$ cat config.mk
export PLATFORM = ihp-sg13g2
export DESIGN_NAME = alu_req_scheduler
export DESIGN_NICKNAME = d
export VERILOG_FILES = /design/src/rtl/alu_req_scheduler.sv
export SDC_FILE = /design/constraint.sdc
export NUM_CORES = 1
export LEC_CHECK = 0
export BUFFER_PORTS_ARGS = -buffer_cell sg13g2_buf_2
export CAP_MARGIN = 20
export CORE_MARGIN = 24
export CORE_UTILIZATION = 51
export CTS_CLUSTER_SIZE = 6
export DETAILED_ROUTE_END_ITERATION = 16
export PLACE_DENSITY = 0.87
export SLEW_MARGIN = 30
export SYNTH_ARGS = -nofsm -noshare
export SYNTH_HDL_FRONTEND = slang
export SYNTH_SLANG_ARGS = --single-unit
$ cat constraint.sdc
create_clock -name clk -period 2.76 [get_ports clk]
set_input_delay 0.138 -clock clk [delete_from_list [all_inputs] [get_ports clk]]
set_output_delay 0.138 -clock clk [all_outputs]
set_load 0.005 [all_outputs]
$ cat src/rtl/alu_req_scheduler.sv
// alu_req_scheduler: round-robin arbiter sharing one 4-bit ALU datapath among NREQ
// requesters. It grants a requester, drives the ALU and holds its inputs for ALU_WAIT
// cycles, captures the result, and returns it on a valid/ready response channel.
// Optional build macro ALU_SCHED_STATS_EN adds saturating stat_ops / stat_stall counters.
module alu_req_scheduler #(
  parameter int unsigned NREQ     = 4,
  parameter int unsigned IDW      = 2,
  parameter int unsigned ALU_WAIT = 2
) (
  input  logic              clk,
  input  logic              rst,
  input  logic [NREQ-1:0]   req,
  input  logic [2*NREQ-1:0] op_in,
  input  logic [4*NREQ-1:0] a_in,
  input  logic [4*NREQ-1:0] b_in,
  output logic [NREQ-1:0]   gnt,
  output logic              rsp_valid,
  input  logic              rsp_ready,
  output logic [IDW-1:0]    rsp_id,
  output logic [3:0]        rsp_y,
  output logic              rsp_flag,
  output logic [1:0]        alu_s,
  output logic [3:0]        alu_a,
  output logic [3:0]        alu_b,
  input  logic [3:0]        alu_y0,
  input  logic [3:0]        alu_y1,
  input  logic [3:0]        alu_y2,
  input  logic [3:0]        alu_y3,
  input  logic              alu_cout,
`ifdef ALU_SCHED_STATS_EN
  output logic [15:0]       stat_ops,
  output logic [15:0]       stat_stall,
`endif
  input  logic              alu_sign
);

  localparam int unsigned CNTW = (ALU_WAIT > 1) ? $clog2(ALU_WAIT) : 1;

  typedef enum logic [1:0] {IDLE, EXEC, RESP} state_t;

  state_t            state_q;
  logic [IDW-1:0]    ptr_q;
  logic [CNTW-1:0]   cnt_q;
  logic [NREQ-1:0]   gnt_q;
  logic              rsp_valid_q;
  logic [IDW-1:0]    rsp_id_q;
  logic [3:0]        rsp_y_q;
  logic              rsp_flag_q;
  logic [1:0]        alu_s_q;
  logic [3:0]        alu_a_q;
  logic [3:0]        alu_b_q;

  logic              win_found_c;
  logic [IDW-1:0]    win_idx_c;
  logic [1:0]        op_sel_c;
  logic [3:0]        a_sel_c;
  logic [3:0]        b_sel_c;
  logic [3:0]        alu_y_c;
  logic              flag_c;
  logic [IDW-1:0]    ptr_next_c;

  // Round-robin pick: first set request at or after the pointer, wrapping to 0
  always_comb begin
    int unsigned idx;
    win_found_c = 1'b0;
    win_idx_c   = '0;
    idx         = 0;
    for (int unsigned i = 0; i < NREQ; i++) begin
      idx = 32'(ptr_q) + i;
      if (idx >= NREQ) idx = idx - NREQ;
      if (!win_found_c && ((req & (NREQ'(1) << idx)) != '0)) begin
        win_found_c = 1'b1;
        win_idx_c   = IDW'(idx);
      end
    end
  end

  // Operand slices of the winning requester
  always_comb begin
    op_sel_c = 2'(op_in >> (32'(win_idx_c) * 32'd2));
    a_sel_c  = 4'(a_in >> (32'(win_idx_c) * 32'd4));
    b_sel_c  = 4'(b_in >> (32'(win_idx_c) * 32'd4));
  end

  // Result and flag selection for the op currently driven on the ALU
  always_comb begin
    alu_y_c = alu_y3;
    flag_c  = 1'b0;
    case (alu_s_q)
      2'd0: begin alu_y_c = alu_y0; flag_c = alu_cout; end
      2'd1: begin alu_y_c = alu_y1; flag_c = alu_sign; end
      2'd2: alu_y_c = alu_y2;
      default: alu_y_c = alu_y3;
    endcase
  end

  // Pointer moves to the slot after the winner once its response is taken
  always_comb begin
    ptr_next_c = (rsp_id_q == IDW'(NREQ - 1)) ? '0 : rsp_id_q + IDW'(1);
  end

  // Scheduler FSM with registered outputs
  always_ff @(posedge clk) begin
    if (rst) begin
      state_q     <= IDLE;
      ptr_q       <= '0;
      cnt_q       <= '0;
      gnt_q       <= '0;
      rsp_valid_q <= 1'b0;
      rsp_id_q    <= '0;
      rsp_y_q     <= '0;
      rsp_flag_q  <= 1'b0;
      alu_s_q     <= '0;
      alu_a_q     <= '0;
      alu_b_q     <= '0;
    end else begin
      gnt_q <= '0;
      case (state_q)
        IDLE: begin
          if (win_found_c) begin
            gnt_q    <= NREQ'(1) << win_idx_c;
            rsp_id_q <= win_idx_c;
            alu_s_q  <= op_sel_c;
            alu_a_q  <= a_sel_c;
            alu_b_q  <= b_sel_c;
            cnt_q    <= CNTW'(ALU_WAIT - 1);
            state_q  <= EXEC;
          end
        end
        EXEC: begin
          if (cnt_q == '0) begin
            rsp_y_q     <= alu_y_c;
            rsp_flag_q  <= flag_c;
            rsp_valid_q <= 1'b1;
            state_q     <= RESP;
          end else begin
            cnt_q <= cnt_q - CNTW'(1);
          end
        end
        RESP: begin
          if (rsp_ready) begin
            rsp_valid_q <= 1'b0;
            ptr_q       <= ptr_next_c;
            alu_s_q     <= '0;
            alu_a_q     <= '0;
            alu_b_q     <= '0;
            state_q     <= IDLE;
          end
        end
        default: state_q <= IDLE;
      endcase
    end
  end

  assign gnt       = gnt_q;
  assign rsp_valid = rsp_valid_q;
  assign rsp_id    = rsp_id_q;
  assign rsp_y     = rsp_y_q;
  assign rsp_flag  = rsp_flag_q;
  assign alu_s     = alu_s_q;
  assign alu_a     = alu_a_q;
  assign alu_b     = alu_b_q;

`ifdef ALU_SCHED_STATS_EN
  logic [15:0] stat_ops_q;
  logic [15:0] stat_stall_q;

  // Saturating counters: completed handshakes and back-pressured response cycles
  always_ff @(posedge clk) begin
    if (rst) begin
      stat_ops_q   <= '0;
      stat_stall_q <= '0;
    end else if (state_q == RESP) begin
      if (rsp_ready && stat_ops_q != 16'hFFFF) stat_ops_q <= stat_ops_q + 16'd1;
      if (!rsp_ready && stat_stall_q != 16'hFFFF) stat_stall_q <= stat_stall_q + 16'd1;
    end
  end

  assign stat_ops   = stat_ops_q;
  assign stat_stall = stat_stall_q;
`endif

endmodule

==> results.yml, run 1 <==
cts:
  post-cts-setup-buffers: 0
  cts_max_path_buffers: 2
  cts_inserted_buffers: 5
  root_buffer: "buf_4"
  clock_sinks: 27
  clock_latency_ns: 0.20
  post_cts_resized: 0
  ctsHoldBuffers: 0
  clkTransAtPathRegs_ns: 0.05
  htreeDepth: 2
  cts_tree: "done"
pwr:
  power_density_nw_per_um2: 240.1
  leakage_nw: 118.3
  irDropWorstVdd_uv: 2651
  total_power_w: 0.0009224
critical_path:
  cp.arrival_ns: 1.81
  reg2reg_to: "alu_a[1]$_SDFFE_PP0P_"
  setup.worst_path.end_class: "flop"
  crit_buf_inv: 2
  cpLargestDelayFamily: "compound AO/OA/AOI/OAI gates"
  r2r-start: "ptr_q[1]$_SDFFE_PP0P_"
  max_stage_delay_ns: 0.39
  path_cells: "mux2_1 > a221oi_1 > buf_2 > buf_1 > mux2_1 > a22oi_1 > nand2_1"
  cpMostUsedCell: "mux2_1"
  crit_type: "flop to flop"
  crit_start: "ptr_q[1]$_SDFFE_PP0P_"
  path_depth: 7
  cp.required_ns: 2.84
  reg2regPathDepth: 7
  crit_path_end: "alu_a[1]$_SDFFE_PP0P_"
  worst_path_max_delay_cell: "a221oi_1"
  crit_path_start_kind: "flop"
  cp_max_fo: 8
  r2r_setup_slack_ns: 1.03
routing:
  wl_per_cell_um: 25.28
  drt_pass1_iterations: 4
  drt-total-wl_um: 6953
  drt-metal2-wl_um: 3699
  drt-vias-per-instance: 5.207
  drc: 0
  dr_wl_metal4_um: 22
  vias: 1432
  ant_nets: 0
  metal3WireLength_um: 3231
  drtIter0Drc: 78
yosys:
  synth-seq-cells: 27
  synth_area_per_cell_um2: 18.13
  ys_warn_count: 1
  netlist_instances: 158
  syn_area_um2: 2865
  seq_area_frac_synth_pct: 46.17
  post_synth_num_cell_types: 24
global_routing:
  antenna_found_initial: 0
  grt_pass1_vias: 1561
  gr-usage-all-layers_pct: 6.387
  grt_max_degree: 9
  grt.overflow.total: 0
  grt_pass1_wl_um: 10680
floorplan:
  dieArea_um2: 15120
  core_area_um2: 5378
  tapCellCount: 0
  die_h_um: 123.0
  start_util_pct: 53.27
  fp-row-count: 19
  die_w_um: 123.0
  ios: 87
layout:
  fin_area_um2: 3841
  regArea_um2: 1323
  drive_above_1_share_pct: 38.55
  multi_input_area_um2: 1390
  n_antenna_cell: 0
  syn2layout_area_growth_pct: 34.07
  final_nets: 341
  n_fill_cell: 270
  fin_cells: 275
  layout_common_cells: "buf_2, nand2_1, dfrbpq_1, tiehi, a21oi_1"
  layout_commonest_cell: "buf_2"
sta:
  max_clock_freq_ghz: 0.5797
  fin_crit_ns: 1.725
  setup_viol_count_final: 0
  tns_ns: 0
  finalMaxSlewViolations: 0
  final_hold_viol_count: 0
  skew_ns: 0.004411
  fin_crit_sh_pct: 62.51
  rsz0062_at_grt: "false"
  tightest_slew_ns: 0.4617
  maxSlewHeadroom_pct: 81.59
  drv_fanout: 0
placed_design:
  gp_congestion: 0.6088
  post_dp_cell_area_um2: 3763
  dp.cells: 269
  port-buffer-count: 86
  dpl.hpwl_um: 6059
flow_run:
  maxCapViolations: 0
outcome:
  outcome: "completed"
worst_hold_path:
  hp-class: "primary input to flop"
==> layer usage <==
metal	GRT usage, %	vias up	part of all wire, %
Metal5	0	-	0
Metal4	0	0	0.32
Metal3	10.65	12	46
Metal2	15.45	637	53
Metal1	-	783	-
==> Yosys cell counts <==
library cell,count,area share (%)
mux2_2,10,7.0
nor3_2,3,1.7
dfrbpq_1,27,46
a21oi_1,14,4.4
inv_1,4,0.76
nand2_1,30,7.6
nand2b_1,4,1.3
buf_8,1,0.82
nor3_1,3,0.95
buf_4,1,0.51
and2_1,2,0.63
nor2b_1,10,3.2
mux4_1,4,5.3
buf_2,2,0.63
nor4_2,1,0.76
nor2_1,12,3.0
buf_16,1,1.6
xnor2_1,1,0.51
a22oi_1,10,3.8
buf_1,3,0.76
a221oi_1,2,1.0
nor4_1,1,0.38
mux2_1,11,7.0
tiehi,1,0.25
==> report_power, final <==
group	total, W	internal [W]	switching, W
sequential	0.000601	0.000580	0.0000210
combinational	0.000175	0.000102	0.0000727
clock	0.000147	0.0000681	0.0000791
total	0.000922	0.000749	0.000173
==> per-stage QoR <==
step                setup WS, ns  util [%]  hold slack (ns)
floorplan                  1.619         -           0.1907
global placement           1.098     69.97           0.2848
detailed placement         1.046     69.97           0.2883
CTS                        1.035     71.42           0.1182
global route              0.8579     71.42           0.1232
finish                     1.035     71.42           0.1199
==> sequential cells by signal, indices dropped and copies added (netlist names) <==
| register | cells |
|---|---|
| cnt_q | 1 |
| gnt | 4 |
| alu_a | 4 |
| rsp_y | 4 |
| alu_b | 4 |
| rsp_id | 2 |
| rsp_valid | 1 |
| state_q | 2 |
| alu_s | 2 |
| rsp_flag | 1 |
| ptr_q | 2 |
==> worst register-to-register path: cells and delay by family (launching register included) <==
family	cells	stage delay, ns
mux	2	0.39
simple gates	1	0.06
compound gates	2	0.48
flops	1	0.22
buf+inv	2	0.47
==> worst min-delay path by stage <==
stage                                     start                     to  depth (start not counted)
after floorplan                             rst  rsp_y[3]$_SDFFE_PP0P_                          1
after global placement    rsp_y[0]$_SDFFE_PP0P_  rsp_y[0]$_SDFFE_PP0P_                          2
after detailed placement  rsp_y[1]$_SDFFE_PP0P_  rsp_y[1]$_SDFFE_PP0P_                          2
after CTS                                   rst  rsp_y[3]$_SDFFE_PP0P_                          2
after global routing                        rst  rsp_y[3]$_SDFFE_PP0P_                          2
final                                       rst  rsp_y[3]$_SDFFE_PP0P_                          2
==> cell families (layout without fill, tap and decap cells) <==
family / count (synthesis) / after routing / synth area share [%]
and+or+nand+nor: 66 / 66 / 19.51
buffers and inverters: 12 / 103 / 5.067
muxes: 25 / 25 / 19.26
DFF: 27 / 27 / 46.17
xor gates and xnor gates: 1 / 1 / 0.5067
AOI/OAI and AO/OA: 26 / 26 / 9.234
other: 1 / 27 / 0.2534
==> cell type report <==
| class | instances | share of cell area (%) |
|---|---|---|
| timing repair buffer | 93 | 21.68 |
| clock inverter | 1 | 0.1417 |
| inverter | 4 | 0.5668 |
| tie | 27 | 5.102 |
| clock buffer | 5 | 1.889 |
| multi-input combinational | 118 | 36.18 |
| sequential | 27 | 34.44 |
(Power assumes the default switching activity.)
==> inputs of run 2 (changes only) <==
--- a/config.mk
+++ b/config.mk
@@ -5,13 +5,14 @@
 export SDC_FILE = /design/constraint.sdc
 export NUM_CORES = 1
 export LEC_CHECK = 0
+export ABC_AREA = 1
 export BUFFER_PORTS_ARGS = -buffer_cell sg13g2_buf_2
 export CAP_MARGIN = 20
 export CORE_MARGIN = 24
-export CORE_UTILIZATION = 51
+export CORE_UTILIZATION = 50
 export CTS_CLUSTER_SIZE = 6
 export DETAILED_ROUTE_END_ITERATION = 16
-export PLACE_DENSITY = 0.87
+export PLACE_DENSITY = 0.82
 export SLEW_MARGIN = 30
 export SYNTH_ARGS = -nofsm -noshare
 export SYNTH_HDL_FRONTEND = slang
==> constraint.sdc (replaced) <==
create_clock -name clk -period 1.7 [get_ports clk]
set_input_delay 0.085 -clock clk [delete_from_list [all_inputs] [get_ports clk]]
set_output_delay 0.085 -clock clk [all_outputs]
set_load 0.005 [all_outputs]
==> run 2 against run 1 <==
Against the previous run:
- power grew 92%
- die area grew 10%
- hold slack lost 0.055 ns
- critical path type unchanged
- global-route usage grew 0.58 points
- largest power group unchanged
- wire length grew 23%
==> results.yml, run 2 <==
yosys:
  syn_area_um2: 3288
  seq_area_frac_synth_pct: 40.23
  yosysTopAreaCell: "dfrbpq_1"
  synth-seq-cells: 27
  synth_area_per_cell_um2: 12.74
  ys_warn_count: 1
  yosys-top-cells-area: "dfrbpq_1, nand2_1, nand3_1"
  netlist_instances: 258
  post_synth_num_cell_types: 24
  ys_top_cells_by_count: "nand2_1, nand3_1, inv_1"
  yosysTopAreaCellShare_pct: 40.23
  yosysMostFrequentCell: "nand2_1"
  ys.flop_type: "dfrbpq_1"
global_routing:
  grt_max_degree: 9
  grt_pass1_wl_um: 12730
  grt.overflow.total: 0
  antenna_found_initial: 0
  gr-usage-all-layers_pct: 6.964
  grt_pass1_vias: 2023
layout:
  drive_above_1_share_pct: 29.64
  fin_cells: 388
  final_util_pct: 71.88
  syn2layout_area_growth_pct: 33.28
  n_fill_cell: 332
  layout_common_cells: "buf_2, nand2_1, nand3_1"
  layout_commonest_cell: "buf_2"
  multi_input_area_um2: 1662
  n_antenna_cell: 0
  final_nets: 454
  fin_area_um2: 4382
  regArea_um2: 1326
sta:
  tightest_slew_ns: 0.3776
  max_clock_freq_ghz: 0.6460
  fin_crit_sh_pct: 91.06
  fin_crit_ns: 1.548
  drv_fanout: 0
  maxSlewHeadroom_pct: 84.94
  final_hold_viol_count: 0
  setup_viol_count_final: 0
  finalMaxSlewViolations: 0
  worst_slack_ns: 0.1519
  whs_ns: 0.06460
  skew_ns: 0.001631
routing:
  drtIter0Drc: 137
  drt_pass1_iterations: 4
  dr_wl_metal4_um: 233
  drc: 0
  ant_nets: 0
  metal3WireLength_um: 3424
  wl_per_cell_um: 21.96
  drt-vias-per-instance: 5.214
  drt-metal2-wl_um: 4863
  drt-total-wl_um: 8522
  vias: 2023
placed_design:
  dp.cells: 377
  port-buffer-count: 86
  post_dp_cell_area_um2: 4253
  dpl.hpwl_um: 7289
  gp_congestion: 0.5589
  preCtsSetupSlack_ns: 0.07803
cts:
  cts_max_path_buffers: 2
  clock_latency_ns: 0.19
  clkTransAtPathRegs_ns: 0.05
  clock_sinks: 27
  htreeDepth: 2
  cts_tree: "done"
  ctsHoldBuffers: 0
  root_buffer: "buf_4"
  cts_inserted_buffers: 5
critical_path:
  cp_max_fo: 8
  setup.worst_path.end_class: "flop"
  cp.arrival_ns: 1.62
  crit_type: "flop to flop"
  crit_path_start_kind: "flop"
  cp.required_ns: 1.77
floorplan:
  fp-row-count: 20
  die_w_um: 129.1
  tapCellCount: 0
  core_area_um2: 6096
  dieArea_um2: 16660
  die_h_um: 129.1
  ios: 87
  start_util_pct: 53.93
pwr:
  power_density_nw_per_um2: 405.2
  irDropWorstVdd_uv: 7088
  leakage_nw: 127.8
outcome:
  outcome: "completed"
worst_hold_path:
  hp-class: "primary input to flop"
flow_run:
  maxCapViolations: 0
-- run 2: timing repair --
action,4_1_cts,5_1_grt
setup buffers,0,5
gates resized for setup,0,7
endpoints found under the setup margin,0,13
-- run 2: power by group --
part	internal [W]	total [W]	switching, W
Combinational	0.000220	0.000499	0.000279
Clock	0.000111	0.000238	0.000127
Sequential	0.000997	0.00104	0.0000422
-- run 2: cell families (layout without fill, tap and decap cells) --
family | Yosys count | after routing | synth area share, %
other | 1 | 27 | 0.2208
XOR/XNOR | 1 | 1 | 0.4415
AO/OA/AOI/OAI | 50 | 50 | 14.45
buffers and inverters | 38 | 142 | 9.107
AND/OR/NAND/NOR | 141 | 141 | 35.54
flip-flops | 27 | 27 | 40.23
-- run 2: final cells by class --
class	count	share of cell area (%)
clock buffer	5	1.656
multi-input combinational	192	37.93
clock inverter	1	0.1242
tie	27	4.472
sequential	27	30.27
timing repair buffer	105	21.49
inverter	31	4.058
-- run 2: critical path: stages, from the launching register on --
cell,delay [ns]
dfrbpq_2,0.21
buf_2,0.11
nand3_1,0.06
nand2_2,0.07
nor3_2,0.14
nand4_1,0.19
nand2_2,0.08
nand2_2,0.09
buf_4,0.11
buf_4,0.10
nand2_1,0.04
a21oi_1,0.06
nor2b_1,0.08
o21ai_1,0.07
-- run 2: worst paths after layout --
kind | startpoint | endpoint | slack [ns] | depth (start not counted)
max | ptr_q[0]$_SDFFE_PP0P_ | alu_a[2]$_SDFFE_PP0P_ | 0.15 | 13
min | rst | cnt_q$_SDFFE_PP0P_ | 0.06 | 2
max reg2reg | ptr_q[0]$_SDFFE_PP0P_ | alu_a[2]$_SDFFE_PP0P_ | 0.15 | 13
min reg2reg | alu_a[0]$_SDFFE_PP0P_ | alu_a[0]$_SDFFE_PP0P_ | 0.31 | 2
-- run 2: per-stage QoR --
stage	TNS [ns]	total power, W
5_1_grt	-0.01199	0.001877
3_3_place_gp	0	0.001525
3_5_place_dp	0	0.001538
4_1_cts	0	0.001776
6_report	0	0.001775
2_1_floorplan	0	0.001340
-- run 2: metal layers --
metal   global-route usage (%)  share of wire [%]  up-vias
Metal5                       0                  0        -
Metal4                       0                2.7        0
Metal3                   10.13                 40       48
Metal2                   18.77                 57      874
Metal1                       -                  -     1101
